This design was run with a modified .lib file in place of the original IHP SG13G2 PDK's. Gate delays, capacitances and power were changed (see the excerpt below), so these are not the results of the original IHP SG13G2. The PDK's .lef, .gds and wire RC files are unchanged.

==> src/rtl/mv_layer_sequencer.sv <==
// Purpose: steps a matrix-vector engine through up to MAX_LAYERS layers, flipping the x/y ping-pong buffer between layers.
// Latency: go sampled at edge t raises mv_start from t+1; mv_done seen at edge u drops it from u+1; gap between layers is 1 cycle plus the engine's done-clear time.
// Backpressure: level handshake with the engine; a per-phase watchdog bounds each RUN/REL wait, and abort ends the run early.
module mv_layer_sequencer #(
  parameter int MAX_LAYERS = 4,
  parameter int LOG_MAX    = 2,
  parameter int TIMEOUT_W  = 20
) (
  input  logic               clk,
  input  logic               reset,
  input  logic [31:0]        ps_control,
  input  logic [LOG_MAX:0]   cfg_num_layers,
  output logic [31:0]        pl_status,
  output logic               mv_start,
  input  logic               mv_done,
  output logic               buf_sel,
  output logic [LOG_MAX-1:0] layer_idx
);

  typedef enum logic [2:0] {
    S_IDLE,
    S_RUN,
    S_REL,
    S_NEXT,
    S_DONE,
    S_ERR,
    S_ABORT
  } state_t;

  localparam logic [LOG_MAX:0]   MAX_N    = (LOG_MAX+1)'(MAX_LAYERS);
  localparam logic [TIMEOUT_W-1:0] WD_LIMIT = '1;

  state_t               state;
  logic [LOG_MAX-1:0]   layer_q;
  logic [LOG_MAX:0]     num_q;
  logic                 buf_q;
  logic [TIMEOUT_W-1:0] wd_q;
  logic                 timeout_q;
  logic                 aborted_q;

  logic                 go;
  logic                 abort_req;
  logic [LOG_MAX:0]     n_clamped;
  logic [TIMEOUT_W-1:0] wd_inc;
  logic                 wd_expire;
  logic                 last_hit;
  logic                 busy;
  logic                 unused_ctrl;

  assign go          = ps_control[0];
  assign abort_req   = ps_control[1];
  assign unused_ctrl = ^ps_control[31:2];

  // Layer count clamp, watchdog expiry and last-layer detection
  always_comb begin
    n_clamped = (cfg_num_layers > MAX_N) ? MAX_N : cfg_num_layers;
    wd_inc    = wd_q + TIMEOUT_W'(1);
    wd_expire = (wd_inc == WD_LIMIT);
    last_hit  = ({1'b0, layer_q} == (num_q - (LOG_MAX+1)'(1)));
    busy      = (state == S_RUN) || (state == S_REL) || (state == S_NEXT);
  end

  // Output decode straight from registered state; no extra pipeline stage
  always_comb begin
    mv_start  = (state == S_RUN);
    buf_sel   = buf_q;
    layer_idx = layer_q;
    pl_status = {16'h0000, {(8-LOG_MAX){1'b0}}, layer_q, 4'h0,
                 aborted_q, timeout_q, busy, (state == S_DONE)};
  end

  // Sequencer: abort beats timeout, timeout beats an engine handshake edge
  always_ff @(posedge clk) begin
    if (reset) begin
      state     <= S_IDLE;
      layer_q   <= '0;
      num_q     <= '0;
      buf_q     <= 1'b0;
      wd_q      <= '0;
      timeout_q <= 1'b0;
      aborted_q <= 1'b0;
    end else begin
      unique case (state)
        S_IDLE: begin
          if (go) begin
            timeout_q <= 1'b0;
            aborted_q <= 1'b0;
            if (n_clamped == '0) begin
              state <= S_DONE;
            end else begin
              num_q   <= n_clamped;
              layer_q <= '0;
              buf_q   <= 1'b0;
              wd_q    <= '0;
              state   <= S_RUN;
            end
          end
        end
        S_RUN: begin
          if (abort_req) begin
            aborted_q <= 1'b1;
            state     <= S_ABORT;
          end else if (wd_expire) begin
            timeout_q <= 1'b1;
            state     <= S_ERR;
          end else if (mv_done) begin
            wd_q  <= '0;
            state <= S_REL;
          end else begin
            wd_q <= wd_inc;
          end
        end
        S_REL: begin
          if (abort_req) begin
            aborted_q <= 1'b1;
            state     <= S_ABORT;
          end else if (wd_expire) begin
            timeout_q <= 1'b1;
            state     <= S_ERR;
          end else if (!mv_done) begin
            state <= S_NEXT;
          end else begin
            wd_q <= wd_inc;
          end
        end
        S_NEXT: begin
          if (abort_req) begin
            aborted_q <= 1'b1;
            state     <= S_ABORT;
          end else if (last_hit) begin
            state <= S_DONE;
          end else begin
            layer_q <= layer_q + LOG_MAX'(1);
            buf_q   <= ~buf_q;
            wd_q    <= '0;
            state   <= S_RUN;
          end
        end
        S_DONE: begin
          if (!go) state <= S_IDLE;
        end
        S_ERR, S_ABORT: begin
          if (!mv_done && !go) state <= S_IDLE;
        end
        default: state <= S_IDLE;
      endcase
    end
  end

endmodule

==> config.mk <==
export PLATFORM = ihp-sg13g2
export DESIGN_NAME = mv_layer_sequencer
export DESIGN_NICKNAME = d
export VERILOG_FILES = /design/src/rtl/mv_layer_sequencer.sv
export SDC_FILE = /design/constraint.sdc
export NUM_CORES = 1
export LEC_CHECK = 0
export BUFFER_PORTS_ARGS = -buffer_cell sg13g2_buf_2
export CORE_ASPECT_RATIO = 0.7
export CORE_MARGIN = 22
export CORE_UTILIZATION = 56
export DETAILED_ROUTE_END_ITERATION = 7
export LIB_FILES = /design/modified/sg13g2_stdcell_typ_1p20V_25C.lib
export PLACE_DENSITY = 0.85
export SLEW_MARGIN = 15
export SYNTH_ARGS = -nofsm -noshare
export SYNTH_HDL_FRONTEND = slang
export SYNTH_SLANG_ARGS = --single-unit
export TNS_END_PERCENT = 20
==> constraint.sdc <==
create_clock -name clk -period 2.9 [get_ports clk]
set_input_delay 0.58 -clock clk [delete_from_list [all_inputs] [get_ports clk]]
set_output_delay 0.58 -clock clk [all_outputs]
set_load 0.005 [all_outputs]
==> ihp-sg13g2_excerpts/config.mk <==
# From ihp-sg13g2/config.mk (excerpt)
# The design's config.mk overrides what is set with ?=.
export DONT_USE_CELLS += \
sg13g2_lgcp_1 \
sg13g2_sighold \
sg13g2_slgcp_1 \
sg13g2_dfrbp_2
export IO_PLACER_V ?= Metal2
export IO_PLACER_H ?= Metal3
export CORE_MARGIN ?= 17.5
export PLACE_DENSITY ?= 0.65
export MIN_ROUTING_LAYER    ?= Metal2
export MAX_ROUTING_LAYER    ?= Metal5
==> ihp-sg13g2_excerpts/tech.lef <==
# From ihp-sg13g2/lef/sg13g2_tech.lef (excerpt)
LAYER Metal2
  TYPE ROUTING ;
  DIRECTION VERTICAL ;
  PITCH 0.48 ;
  WIDTH 0.20 ;
END Metal2
LAYER Metal3
  TYPE ROUTING ;
  DIRECTION HORIZONTAL ;
  PITCH 0.42 ;
  WIDTH 0.20 ;
END Metal3
LAYER Metal4
  TYPE ROUTING ;
  DIRECTION VERTICAL ;
  PITCH 0.48 ;
  WIDTH 0.20 ;
END Metal4
LAYER Metal5
  TYPE ROUTING ;
  DIRECTION HORIZONTAL ;
  PITCH 0.42 ;
  WIDTH 0.20 ;
END Metal5
# From ihp-sg13g2/lef/sg13g2_stdcell.lef (excerpt)
SITE CoreSite
  CLASS CORE ;
  SIZE 0.48 BY 3.78 ;
END CoreSite
==> ihp-sg13g2_excerpts/setRC.tcl <==
# From ihp-sg13g2/setRC.tcl (excerpt)
# Resistance in kohm and capacitance in pF, per um of wire. Final timing uses extracted values instead.
set_layer_rc -layer Metal2 -resistance 2.53519E-03 -capacitance 1.69121E-04
set_layer_rc -layer Metal3 -resistance 1.54329E-03 -capacitance 1.82832E-04
set_layer_rc -layer Metal4 -resistance 6.31424E-04 -capacitance 1.66454E-04
set_layer_rc -layer Metal5 -resistance 6.84051E-04 -capacitance 8.57431E-05
set_wire_rc -signal -resistance 2.07259E-03 -capacitance 1.73072E-04
set_wire_rc -clock -resistance 2.48603E-03 -capacitance 1.44812E-04
==> ihp-sg13g2_excerpts/modified/cells.lib <==
/* Modified .lib (not the original IHP SG13G2 values) */
/* An excerpt, not the whole library; the values are the modified ones that the flow read. Cells:
   for some kinds of gate, the type with the most total area after synthesis of run 1. It also
   covers part of the worst setup path after synthesis of run 1. Delay tables are given for some
   arcs of that path, cut to the rows and columns near its slews and loads. Of an arc's conditions,
   only those that set its delay on the path are kept. The other tables are samples, cut to their
   first index points. Everything else is left out. */
/* /design/modified/sg13g2_stdcell_typ_1p20V_25C.lib (modified) */
library (sg13g2_stdcell_typ_1p20V_25C) {
  delay_model : table_lookup;
  capacitive_load_unit (1,pf);
  leakage_power_unit : "1pW";
  time_unit : "1ns";
  voltage_unit : "1V";
  input_threshold_pct_fall : 50;
  input_threshold_pct_rise : 50;
  nom_voltage : 1.2;
  output_threshold_pct_fall : 50;
  output_threshold_pct_rise : 50;
  slew_lower_threshold_pct_fall : 20;
  slew_lower_threshold_pct_rise : 20;
  slew_upper_threshold_pct_fall : 80;
  slew_upper_threshold_pct_rise : 80;
  power_lut_template (POWER_7x7ds1) {
    variable_1 : input_transition_time;
    variable_2 : total_output_net_capacitance;
  }
  lu_table_template (TIMING_DELAY_7x7ds1) {
    variable_1 : input_net_transition;
    variable_2 : total_output_net_capacitance;
  }
  power_lut_template (passive_POWER_7x1ds1) {
    variable_1 : input_transition_time;
  }
  cell (sg13g2_a21oi_1) {
    area : 9.072;
    cell_leakage_power : 90.4368;
    pin (Y) {
      direction : "output";
      function : "!((A1*A2)+B1)";
      timing () {
        related_pin : "A2";
        timing_sense : negative_unate;
        timing_type : combinational;
        cell_rise (TIMING_DELAY_7x7ds1) {
          index_1 ("0.0966, 0.174, 0.3294");
          index_2 ("0.001, 0.0234, 0.039");
          values ( \
            "0.0723183, 0.191084, 0.269809", \
            "0.0871183, 0.215304, 0.294786", \
            "0.106453, 0.258005, 0.342629" \
          );
        }
      }
      internal_power () {
        related_pin : "B1";
        rise_power (POWER_7x7ds1) {
          index_1 ("0.0186, 0.0966");
          index_2 ("0.001, 0.0234");
          values ( \
            "0.00145515, 0.00174549", \
            "0.00141658, 0.00158401" \
          );
        }
      }
    }
    pin (A1) {
      direction : "input";
      capacitance : 0.00286322;
    }
    pin (A2) {
      direction : "input";
      capacitance : 0.00289702;
    }
    pin (B1) {
      direction : "input";
      capacitance : 0.00273438;
    }
  }
  cell (sg13g2_a22oi_1) {
    area : 10.8486;
    pin (Y) {
      direction : "output";
      function : "!((A1*A2)+(B1*B2))";
      timing () {
        related_pin : "A2";
        timing_sense : negative_unate;
        timing_type : combinational;
        when : "(A1 * B1)";
        cell_fall (TIMING_DELAY_7x7ds1) {
          index_1 ("0.0186, 0.0966");
          index_2 ("0.001, 0.0234");
          values ( \
            "0.0420926, 0.124716", \
            "0.0683569, 0.157195" \
          );
        }
      }
    }
    pin (A1) {
      direction : "input";
      capacitance : 0.00294843;
    }
    pin (A2) {
      direction : "input";
      capacitance : 0.00294091;
    }
    pin (B1) {
      direction : "input";
      capacitance : 0.00288598;
    }
    pin (B2) {
      direction : "input";
      capacitance : 0.00286462;
    }
  }
  cell (sg13g2_and4_1) {
    area : 14.5152;
    cell_leakage_power : 199.001;
    pin (X) {
      direction : "output";
      function : "(A*B*C*D)";
      timing () {
        related_pin : "A";
        timing_sense : positive_unate;
        timing_type : combinational;
        cell_rise (TIMING_DELAY_7x7ds1) {
          index_1 ("0.0186, 0.0966, 0.174");
          index_2 ("0.001, 0.0234");
          values ( \
            "0.127437, 0.220248", \
            "0.161123, 0.254703", \
            "0.188636, 0.283242" \
          );
        }
      }
    }
    pin (A) {
      direction : "input";
      capacitance : 0.00225128;
    }
    pin (B) {
      direction : "input";
      capacitance : 0.002371;
    }
    pin (C) {
      direction : "input";
      capacitance : 0.00236663;
    }
    pin (D) {
      direction : "input";
      capacitance : 0.00237419;
    }
  }
  cell (sg13g2_buf_1) {
    area : 7.2576;
    cell_leakage_power : 148.928;
    pin (X) {
      direction : "output";
      function : "A";
      timing () {
        related_pin : "A";
        timing_sense : positive_unate;
        timing_type : combinational;
        cell_fall (TIMING_DELAY_7x7ds1) {
          index_1 ("0.0186, 0.0966");
          index_2 ("0.001, 0.0234");
          values ( \
            "0.062184, 0.127311", \
            "0.100868, 0.16772" \
          );
        }
      }
      internal_power () {
        related_pin : "A";
        rise_power (POWER_7x7ds1) {
          index_1 ("0.0186, 0.0966, 0.174");
          index_2 ("0.001, 0.0234");
          values ( \
            "0.00571442, 0.00612442", \
            "0.00544305, 0.00577911", \
            "0.00548104, 0.00572757" \
          );
        }
      }
    }
    pin (A) {
      direction : "input";
      capacitance : 0.00158437;
    }
  }
  cell (sg13g2_dfrbpq_1) {
    area : 48.9888;
    cell_leakage_power : 377.782;
    pin (Q) {
      direction : "output";
      function : "IQ";
      timing () {
        related_pin : "CLK";
        timing_sense : non_unate;
        timing_type : rising_edge;
        cell_rise (TIMING_DELAY_7x7ds1) {
          index_1 ("0.0186, 0.0966, 0.174");
          index_2 ("0.001, 0.0234");
          values ( \
            "0.146933, 0.208263", \
            "0.18225, 0.24412", \
            "0.206379, 0.268135" \
          );
        }
      }
    }
    pin (CLK) {
      direction : "input";
      capacitance : 0.00218805;
      internal_power () {
        rise_power (passive_POWER_7x1ds1) {
          index_1 ("0.0186, 0.0966");
          values ( \
            "0.0115991, 0.0111935" \
          );
        }
      }
    }
    pin (D) {
      direction : "input";
      capacitance : 0.0011215;
    }
    pin (RESET_B) {
      direction : "input";
      capacitance : 0.00401846;
    }
    ff (IQ,IQN) {
      clear : "RESET_B'";
      clocked_on : "CLK";
      next_state : "D";
    }
  }
  cell (sg13g2_inv_1) {
    area : 5.4432;
    cell_leakage_power : 44.7323;
    pin (Y) {
      direction : "output";
      function : "!(A)";
      timing () {
        related_pin : "A";
        timing_sense : negative_unate;
        timing_type : combinational;
        cell_rise (TIMING_DELAY_7x7ds1) {
          index_1 ("0.0186, 0.0966, 0.174");
          index_2 ("0.001, 0.0234");
          values ( \
            "0.0302301, 0.124798", \
            "0.0585551, 0.187247", \
            "0.0727052, 0.236714" \
          );
        }
      }
    }
    pin (A) {
      direction : "input";
      capacitance : 0.00203589;
    }
  }
  cell (sg13g2_mux2_1) {
    area : 18.144;
    cell_leakage_power : 332.558;
    pin (X) {
      direction : "output";
      function : "(!S*A0)+(S*A1)";
      timing () {
        related_pin : "A0";
        timing_sense : positive_unate;
        timing_type : combinational;
        cell_rise (TIMING_DELAY_7x7ds1) {
          index_1 ("0.0186, 0.0966, 0.174");
          index_2 ("0.001, 0.0234");
          values ( \
            "0.115866, 0.219437", \
            "0.16795, 0.272008", \
            "0.203392, 0.308761" \
          );
        }
      }
    }
    pin (A0) {
      direction : "input";
      capacitance : 0.00194638;
    }
    pin (A1) {
      direction : "input";
      capacitance : 0.00201923;
    }
    pin (S) {
      direction : "input";
      capacitance : 0.00353522;
    }
  }
  cell (sg13g2_nand4_1) {
    area : 10.8864;
    cell_leakage_power : 133.695;
    pin (Y) {
      direction : "output";
      function : "!(A*B*C*D)";
      timing () {
        related_pin : "C";
        timing_sense : negative_unate;
        timing_type : combinational;
        cell_fall (TIMING_DELAY_7x7ds1) {
          index_1 ("0.0186, 0.0966");
          index_2 ("0.001, 0.0234");
          values ( \
            "0.10453, 0.33939", \
            "0.138389, 0.378975" \
          );
        }
      }
    }
    pin (A) {
      direction : "input";
      capacitance : 0.00264135;
    }
    pin (B) {
      direction : "input";
      capacitance : 0.00276951;
    }
    pin (C) {
      direction : "input";
      capacitance : 0.00278674;
    }
    pin (D) {
      direction : "input";
      capacitance : 0.00275939;
    }
  }
  cell (sg13g2_nor2_1) {
    area : 7.2576;
    cell_leakage_power : 108.63;
    pin (Y) {
      direction : "output";
      function : "!(A+B)";
    }
    pin (A) {
      direction : "input";
      capacitance : 0.00246295;
    }
    pin (B) {
      direction : "input";
      capacitance : 0.00236444;
    }
  }
  cell (sg13g2_nor2b_1) {
    area : 9.072;
    pin (Y) {
      direction : "output";
      function : "!(A+!B_N)";
      timing () {
        related_pin : "B_N";
        timing_sense : positive_unate;
        timing_type : combinational;
        cell_rise (TIMING_DELAY_7x7ds1) {
          index_1 ("0.0186, 0.0966");
          index_2 ("0.001, 0.0234");
          values ( \
            "0.0582314, 0.164591", \
            "0.0853975, 0.191958" \
          );
        }
      }
    }
    pin (A) {
      direction : "input";
      capacitance : 0.00236802;
    }
    pin (B_N) {
      direction : "input";
      capacitance : 0.0018354;
    }
  }
  cell (sg13g2_nor3_2) {
    area : 16.3296;
    pin (Y) {
      direction : "output";
      function : "!(A+B+C)";
      timing () {
        related_pin : "A";
        timing_sense : negative_unate;
        timing_type : combinational;
        cell_rise (TIMING_DELAY_7x7ds1) {
          index_1 ("0.0186, 0.0966");
          index_2 ("0.001, 0.0468, 0.078");
          values ( \
            "0.0565545, 0.222356, 0.333581", \
            "0.0768612, 0.244516, 0.356144" \
          );
        }
      }
    }
    pin (A) {
      direction : "input";
      capacitance : 0.00466535;
    }
    pin (B) {
      direction : "input";
      capacitance : 0.00465896;
    }
    pin (C) {
      direction : "input";
      capacitance : 0.0045132;
    }
  }
  cell (sg13g2_o21ai_1) {
    area : 9.072;
    cell_leakage_power : 169.698;
    pin (Y) {
      direction : "output";
      function : "!((A1+A2)*B1)";
      timing () {
        related_pin : "A1";
        timing_sense : negative_unate;
        timing_type : combinational;
        cell_rise (TIMING_DELAY_7x7ds1) {
          index_1 ("0.0186, 0.0966, 0.174");
          index_2 ("0.001, 0.0234");
          values ( \
            "0.0688467, 0.230336", \
            "0.0982087, 0.263713", \
            "0.117301, 0.292278" \
          );
        }
      }
    }
    pin (A1) {
      direction : "input";
      capacitance : 0.00262981;
    }
    pin (A2) {
      direction : "input";
      capacitance : 0.00260567;
    }
    pin (B1) {
      direction : "input";
      capacitance : 0.00250351;
    }
  }
  cell (sg13g2_or2_1) {
    area : 9.072;
    pin (X) {
      direction : "output";
      function : "(A+B)";
      timing () {
        related_pin : "B";
        timing_sense : positive_unate;
        timing_type : combinational;
        cell_fall (TIMING_DELAY_7x7ds1) {
          index_1 ("0.0186, 0.0966, 0.174");
          index_2 ("0.001, 0.0234, 0.039");
          values ( \
            "0.0903171, 0.158335, 0.195984", \
            "0.123876, 0.192802, 0.230792", \
            "0.147677, 0.218194, 0.256429" \
          );
        }
      }
    }
    pin (A) {
      direction : "input";
      capacitance : 0.00192563;
    }
    pin (B) {
      direction : "input";
      capacitance : 0.00179175;
    }
  }
  cell (sg13g2_or4_1) {
    area : 14.5152;
    cell_leakage_power : 126.591;
    pin (X) {
      direction : "output";
      function : "(A+B+C+D)";
    }
    pin (A) {
      direction : "input";
      capacitance : 0.00201852;
    }
    pin (B) {
      direction : "input";
      capacitance : 0.00194778;
    }
    pin (C) {
      direction : "input";
      capacitance : 0.00192222;
    }
    pin (D) {
      direction : "input";
      capacitance : 0.00185819;
    }
  }
  cell (sg13g2_tiehi) {
    area : 7.2576;
    cell_leakage_power : 78.3892;
    pin (L_HI) {
      direction : "output";
      function : "1";
    }
  }
  cell (sg13g2_xnor2_1) {
    area : 14.5152;
    cell_leakage_power : 249.302;
    pin (Y) {
      direction : "output";
      function : "!(A^B)";
      timing () {
        related_pin : "A";
        timing_sense : non_unate;
        timing_type : combinational;
        cell_rise (TIMING_DELAY_7x7ds1) {
          index_1 ("0.0186, 0.0966, 0.174");
          index_2 ("0.001, 0.0234, 0.039");
          values ( \
            "0.0598357, 0.205057, 0.303982", \
            "0.0901316, 0.240441, 0.339767", \
            "0.108952, 0.271004, 0.371187" \
          );
        }
      }
    }
    pin (A) {
      direction : "input";
      capacitance : 0.00539692;
    }
    pin (B) {
      direction : "input";
      capacitance : 0.00488478;
    }
  }
}
Results with the modified .lib:
* Use of the excerpt's cells after synthesis of run 1
** Instances and area
- dfrbpq_1 :: count 31, total area 1518.7 um^2
- buf_1 :: count 45, total area 326.6 um^2
- a21oi_1 :: count 34, total area 308.4 um^2
- o21ai_1 :: count 29, total area 263.1 um^2
- nor2_1 :: count 25, total area 181.4 um^2
- nand4_1 :: count 13, total area 141.5 um^2
- nor2b_1 :: count 10, total area 90.7 um^2
- inv_1 :: count 15, total area 81.6 um^2
- and4_1 :: count 5, total area 72.6 um^2
- xnor2_1 :: count 4, total area 58.1 um^2
- a22oi_1 :: count 5, total area 54.2 um^2
- nor3_2 :: count 2, total area 32.7 um^2
- or4_1 :: count 2, total area 29.0 um^2
- mux2_1 :: count 1, total area 18.1 um^2
- or2_1 :: count 2, total area 18.1 um^2
- tiehi :: count 1, total area 7.3 um^2
- types not in the excerpt (16) :: count 76, total area 831.0 um^2
- all cells :: count 300, total area 4033.2 um^2

* Worst setup path after synthesis of run 1, arc by arc
No wires, ideal clock.
** Start of the path
- Kind :: input to register
- Input arrival :: 0.5800 ns
** Arcs
- nor2b_1 :: timing arc B_N->Y, transitions rise->rise, input transition 0.0000 ns, fanout 4, load 0.0110 pF, arc delay 0.0992 ns
- a22oi_1 :: timing arc A2->Y, transitions rise->fall, input transition 0.0934 ns, fanout 2, load 0.0036 pF, arc delay 0.0777 ns
- or2_1 :: timing arc B->X, transitions fall->fall, input transition 0.0503 ns, fanout 1, load 0.0016 pF, arc delay 0.1057 ns
- buf_1 :: timing arc A->X, transitions fall->fall, input transition 0.0257 ns, fanout 4, load 0.0134 pF, arc delay 0.1018 ns
- nor3_2 :: timing arc A->Y, transitions fall->rise, input transition 0.0597 ns, fanout 10, load 0.0302 pF, arc delay 0.1736 ns
- buf_8 :: timing arc A->X, transitions rise->rise, input transition 0.1814 ns, fanout 10, load 0.0288 pF, arc delay 0.1550 ns
- nand4_1 :: timing arc C->Y, transitions rise->fall, input transition 0.0416 ns, fanout 1, load 0.0028 pF, arc delay 0.1341 ns
- a21oi_1 :: timing arc A2->Y, transitions fall->rise, input transition 0.1047 ns, fanout 1, load 0.0011 pF, arc delay 0.0745 ns
** End of the path
- Arrival :: 1.5015 ns
- Required time :: 2.7836 ns
- Slack :: 1.2822 ns

Results with the modified .lib:
==> flow_summary.yaml, run 1 <==
timing:
  drv_slew: 0
  setup_ws_ps: 869.1
  fin_crit_sh_pct: 70.03
  setup_viol: 0
  fin_crit_ps: 2031
  relSlewSlack_pct: 84.95
  finClkSkew_ps: 7.673
  rsz0062_at_grt: "no"
  max_freq_ghz: 0.4924
  finalSetupTns_ps: 0
  drv_fanout: 0
  whs_ps: 270.4
  hold_violations: 0
  tightestPinTransition_ps: 377.5
drt:
  wl_mm: 7.937
  dr.pass1.iters: 4
  via_per_inst: 5.991
  wire_per_inst_um: 22.94
  drc: 0
  metal4WireLength_um: 265
  routed.top_layer: "Metal5"
  first_iter_violations: 100
  wl_metal2_mm: 3.610
  num_vias: 2073
  dr_wl_metal3_mm: 4.059
  final_antenna_net_count: 0
yosys:
  seq_area_frac_synth_pct: 37.65
  ys_types: 32
  synth.cell_area_mm2: 0.004033
  synth-seq-cells: 31
  synth-xor-area-share_pct: 1.799
  synth_warnings: 1
  synth_area_leader_cell: "dfrbpq_1"
  synthMuxAreaShare_pct: 0.4499
  synth_area_leaders: "dfrbpq_1, buf_1, a21oi_1"
  yosys.area_share.simple_pct: 26.45
  synth.avg_cell_area_um2: 13.44
  synth_cells: 300
  synth_comb_area_leader: "simple AND/OR/NAND/NOR gates"
  synth_compound_area_share_pct: 20.01
  yosysTopAreaCellShare_pct: 37.65
floorplan:
  chipWidth_um: 145.4
  die_h_um: 115.0
  die-area_mm2: 0.01673
  start_util_pct: 58.53
  num_tap_cells: 0
  io_pins: 74
  core_area_mm2: 0.006891
  rows: 18
worst_setup_path:
  critPathArrivalTime_ps: 2170
  crit_fanout: 8
  cp.required_ps: 3040
  endpoint_kind: "register"
  critPathLaunchType: "register"
  crit_type: "reg -> reg"
global_route:
  antenna_found_initial: 0
  grt_pass1_vias: 2047
  gr-total-overflow: 0
  grt_pass1_wl_mm: 12.43
  grtUsageTotal_pct: 6.701
  grt_max_degree: 9
cells_and_area:
  fin_nets: 385
  most-common-layout-cells: "a21oi_1, dfrbpq_1, tiehi"
  layout_commonest_cell: "a21oi_1"
  postLayoutCellArea_mm2: 0.004385
  fin_cells: 346
  area_delta_synth_final_pct: 8.727
  nFillCells: 368
  drive_gt1_share_pct: 8.382
  insertedDiodeCount: 0
clocking:
  postCtsHoldBufs: 0
  cts_buffer_depth: 2
  cts_setup_buffers: 0
  cts_resized: 0
  root_buffer: "buf_4"
  clkLatencyLatePin_ps: 260
  cts.sinks: 31
  ctsHtreeMaxLevel: 3
  clkTransAtPathRegs_ps: 40
  cts_made_buffers: 9
  cts_tree: "done"
placement:
  io_buffers: 17
  hpwl_mm: 6.441
  dpl_cell_area_mm2: 0.004249
  gp_congestion: 0.5487
  preCtsSetupSlack_ps: 918.2
  placedCellCount: 336
status:
  status: "complete, no violations"
worst_hold_path:
  hold_class: "reg -> reg"
job:
  maxCapViolations: 0
power_and_ir_drop:
  ir_worst_vdd_v: 0.003514
  power_density_mw_per_mm2: 284.8
  p_leak_nw: 218.0
==> final cells by class <==
type / instances / area (um2) / share of cell area [%]
timing repair buffer: 33 / 270.3 / 6.165
clock buffer: 9 / 130.6 / 2.979
inverter: 15 / 81.65 / 1.862
tie: 57 / 413.7 / 9.433
sequential: 31 / 1519 / 34.63
multi-input combinational: 200 / 1965 / 44.81
clock inverter: 1 / 5.443 / 0.1241
==> synth_stat cells <==
library cell,n
buf_1,45
a21oi_1,34
dfrbpq_1,31
o21ai_1,29
nor2_1,25
nand2_1,17
inv_1,15
nand4_1,13
nor2b_1,10
a221oi_1,9
nand3_1,9
nor3_1,9
and2_1,6
a22oi_1,5
and4_1,5
nand3b_1,5
a21o_1,4
buf_8,4
xnor2_1,4
nand2b_1,3
buf_2,2
nor3_2,2
nor4_1,2
or2_1,2
or3_1,2
or4_1,2
buf_4,1
mux2_1,1
nor4_2,1
tiehi,1
tielo,1
xor2_1,1
==> final timing paths <==
path | startpoint | endpoint | slack, ps | cells after the start
setup / recovery | wd_q[2] | wd_q[0] | 870 | 7
hold / removal | aborted_q | aborted_q | 270 | 2
setup reg to reg | wd_q[2] | wd_q[0] | 870 | 7
hold reg to reg | aborted_q | aborted_q | 270 | 2
==> critical path: stages (launching register included) <==
cell      delay (ps)
dfrbpq_1         250
nand4_1          400
xnor2_1          200
and4_1           320
or3_1            220
buf_1            220
mux2_1           200
and2_1           100
==> state kept, by name, indices dropped and copies added, names as in the netlist <==
register and cells:
aborted_q 1, buf_sel 1, layer_idx 2, num_q 3, state 3, timeout_q 1
wd_q 20
==> metrics by stage <==
stage | total power, mW | utilization (%)
6_report | 1.249 | 63.64
2_1_floorplan | 0.9630 | -
3_3_place_gp | 1.035 | 61.66
3_5_place_dp | 1.049 | 61.66
5_1_grt | 1.314 | 63.64
4_1_cts | 1.246 | 63.64
==> power breakdown <==
| part | internal, mW | switching (mW) | total [mW] |
|---|---|---|---|
| Sequential | 0.655 | 0.0219 | 0.677 |
| Clock | 0.113 | 0.0838 | 0.197 |
| Combinational | 0.129 | 0.246 | 0.375 |
| Total | 0.897 | 0.352 | 1.25 |
==> cells by family after synthesis <==
kind of cell	Yosys count
multiplexers	1
XOR/XNOR	5
AO/OA/AOI/OAI	81
AND/OR/NAND/NOR	113
other	2
buffers and inverters	67
flip-flops	31
==> layer usage <==
metal,vias up,global-route usage (%)
Metal5,-,0
Metal4,2,0.2644
Metal3,54,11.86
Metal2,935,15.19
Metal1,1082,-
Power figures use the tool's default switching activity.
==> run 2, diff against run 1 <==
--- a/config.mk
+++ b/config.mk
@@ -5,13 +5,14 @@
 export SDC_FILE = /design/constraint.sdc
 export NUM_CORES = 1
 export LEC_CHECK = 0
+export ABC_AREA = 1
 export BUFFER_PORTS_ARGS = -buffer_cell sg13g2_buf_2
 export CORE_ASPECT_RATIO = 0.7
 export CORE_MARGIN = 22
-export CORE_UTILIZATION = 56
+export CORE_UTILIZATION = 55
 export DETAILED_ROUTE_END_ITERATION = 7
 export LIB_FILES = /design/modified/sg13g2_stdcell_typ_1p20V_25C.lib
-export PLACE_DENSITY = 0.85
+export PLACE_DENSITY = 0.83
 export SLEW_MARGIN = 15
 export SYNTH_ARGS = -nofsm -noshare
 export SYNTH_HDL_FRONTEND = slang
==> constraint.sdc (replaced) <==
create_clock -name clk -period 1.9 [get_ports clk]
set_input_delay 0.38 -clock clk [delete_from_list [all_inputs] [get_ports clk]]
set_output_delay 0.38 -clock clk [all_outputs]
set_load 0.005 [all_outputs]
Results with the modified .lib:
==> flow_summary.yaml, run 2 <==
worst_setup_path:
  reg2reg_setup_slack_ps: -90
  cp.depth: 18
  cp.required_ps: 2050
  crit_buf_inv: 2
  crit_fanout: 6
  endpoint_kind: "register"
  path_cells: "nand2_2 -> nor3_2 -> nand2_2 -> nor4_2 -> nand2_2 -> nor4_2 -> buf_1 -> nor2_1 -> nor2_2 -> nand2_2 -> nor4_2 -> nand2_2 -> nor3_2 -> nor2_2 -> buf_2 -> nor2_2 -> nor2_2 -> nor2_2"
  critPathLaunchType: "register"
  cp_top_family: "simple AND/OR/NAND/NOR gates"
  ff2ff_path_depth: 18
  crit_type: "reg -> reg"
  critPathArrivalTime_ps: 2130
  slowest_stage: "dfrbpq_2"
  cpPeakStageDelay_ps: 190
cells_and_area:
  reg_top3: "wd_q x20, num_q x3, state x3"
  largest_register_ffs: 20
  drive_gt1_share_pct: 22.60
  area_delta_synth_final_pct: 16.59
  insertedDiodeCount: 0
  most-common-layout-cells: "nor2_1, nor3_1, inv_1"
  fin_nets: 477
  largest_register: "wd_q"
  layout_commonest_cell: "nor2_1"
timing:
  setup_viol: 23
  drv_fanout: 0
  drv_slew: 0
  hold_violations: 0
  rsz0062_at_grt: "yes"
  relSlewSlack_pct: 90.32
  tightestPinTransition_ps: 242.6
  fin_crit_ps: 1987
  setup_ws_ps: -86.94
  finClkSkew_ps: 7.295
  whs_ps: 250.6
  fin_crit_sh_pct: 104.6
  max_freq_ghz: 0.5033
floorplan:
  die_h_um: 119.0
  start_util_pct: 57.47
  num_tap_cells: 0
  chipWidth_um: 151.1
  die-area_mm2: 0.01798
  io_pins: 74
  rows: 19
  core_area_mm2: 0.007688
yosys:
  synth_warnings: 1
  synth_common_cells: "nor2_1, nor3_1, inv_1"
  synth-main-ff-cell: "dfrbpq_1"
  ys_types: 25
  synth_area_leaders: "dfrbpq_1, nor2_1, nor3_1"
  synth-seq-cells: 31
  seq_area_frac_synth_pct: 34.37
  synth.avg_cell_area_um2: 12.62
  synth.cell_area_mm2: 0.004418
  yosysMostFrequentCell: "nor2_1"
  yosysTopAreaCellShare_pct: 34.37
  synth_cells: 350
  synth_area_leader_cell: "dfrbpq_1"
global_route:
  grt_pass1_wl_mm: 12.96
  grt_max_degree: 9
  gr-total-overflow: 0
  antenna_found_initial: 0
  grtUsageTotal_pct: 6.348
  grt_pass1_vias: 2279
placement:
  gp_congestion: 0.5172
  io_buffers: 17
  hpwl_mm: 6.450
  preCtsSetupSlack_ps: -33.34
power_and_ir_drop:
  intPower_mw: 2.056
  p_sw_mw: 1.014
  pwr-share-comb_pct: 44.7
  p_leak_nw: 228.6
  p_clk_share_pct: 9.9
  pwr-share-seq_pct: 45.3
  ir_worst_vdd_v: 0.008954
  power_density_mw_per_mm2: 596.1
  p_sw_share_pct: 33.03
drt:
  via_per_inst: 5.171
  metal4WireLength_um: 174
  dr.pass1.iters: 4
  dr_wl_metal3_mm: 3.871
  final_antenna_net_count: 0
  drc: 0
  num_vias: 2265
  wire_per_inst_um: 18.51
  first_iter_violations: 105
  wl_metal2_mm: 4.064
  wl_mm: 8.109
clocking:
  ctsHtreeMaxLevel: 3
  cts_buffer_depth: 2
  cts_tree: "done"
  root_buffer: "buf_4"
  cts_made_buffers: 9
  postCtsHoldBufs: 0
  clkTransAtPathRegs_ps: 40
  cts.sinks: 31
  clkLatencyLatePin_ps: 250
worst_hold_path:
  hold_class: "reg -> reg"
  whs_path_depth: 2
job:
  maxCapViolations: 0
status:
  violations: "setup timing"
  status: "finished with violations"
==> run 2: changes by cell type in the layout (fill, tap and decap cells not counted), moves of 13 or more <==
cell     change
buf_1       +28
nor3_2      +20
a21oi_1     -21
nor3_1      +42
inv_1       +30
nand4_1     -13
nor2_1      +41
o21ai_1     -26
nor2_2      +21
==> run 2: cell families (layout without fill, tap and decap cells) <==
logic type | count (synthesis) | count (layout) | share of synthesized area, %
and+or+nand+nor | 203 | 203 | 45.50
buffers and inverters | 91 | 124 | 14.54
DFF | 31 | 31 | 34.37
AOI/OAI and AO/OA | 21 | 21 | 4.596
other | 2 | 57 | 0.3286
xor gates and xnor gates | 2 | 2 | 0.6571
==> run 2: worst reg2reg max path, stage by stage (launching register included) <==
cell and delay, ps:
dfrbpq_2 190, nand2_2 100, nor3_2 120, nand2_2 90, nor4_2 170, nand2_2 120
nor4_2 120, buf_1 130, nor2_1 50, nor2_2 50, nand2_2 60, nor4_2 140
nand2_2 110, nor3_2 120, nor2_2 70, buf_2 130, nor2_2 50, nor2_2 30
nor2_2 30
==> run 2: worst paths after layout <==
kind                                start        end
worst max-delay path              wd_q[1]   wd_q[18]
worst min-delay path            timeout_q  timeout_q
worst max register to register    wd_q[1]   wd_q[18]
worst min register to register  timeout_q  timeout_q
==> run 2: area by class of cell <==
cell class | count | area (um2)
Sequential cell | 31 | 1524
Tie cell | 57 | 413.7
Inverter | 47 | 263.1
Clock inverter | 1 | 5.443
Clock buffer | 9 | 130.6
Timing Repair Buffer | 67 | 538.9
Fill cell | 397 | 2537
Multi-Input combinational cell | 226 | 2275
==> run 2: repair_timing <==
| item | in CTS | in global routing |
|---|---|---|
| cloned | 0 | 0 |
| gates resized for setup | 7 | 9 |
| endpoints found under the setup margin | 18 | 24 |
| pin swaps | 6 | 13 |
| hold endpoints to repair | 0 | 0 |
| setup buffers | 5 | 11 |
==> run 2: layer usage <==
metal / up-vias / share of wire, % / GRT usage (%)
Metal5: - / 0 / 0
Metal4: 0 / 2.1 / 0
Metal3: 39 / 48 / 10.93
Metal2: 979 / 50 / 14.87
Metal1: 1247 / - / -
==> run 2: stage by stage <==
| stage | std cells | power [mW] | util [%] | cell area, um2 | setup TNS (ps) |
|---|---|---|---|---|---|
| 2_1_floorplan | 405 | 2.423 | - | 4817 | 0 |
| 4_1_cts | 427 | 3.034 | 65.57 | 5040 | -46.73 |
| 3_5_place_dp | 412 | 2.705 | 62.95 | 4839 | -263.9 |
| 6_report | 438 | 3.071 | 67.01 | 5151 | -1656 |
| 5_1_grt | 438 | 3.310 | 67.01 | 5151 | -5880 |
| 3_3_place_gp | 412 | 2.649 | 62.95 | 4839 | 0 |
==> run 2: power groups by stage <==
stage	registers (mW)	logic [mW]	clock network, mW
final	1.39	1.37	0.304
after global placement	1.39	1.25	0
after CTS	1.39	1.33	0.313
after detailed placement	1.40	1.30	0
after floorplan	1.37	1.05	0
after global routing	1.42	1.55	0.342
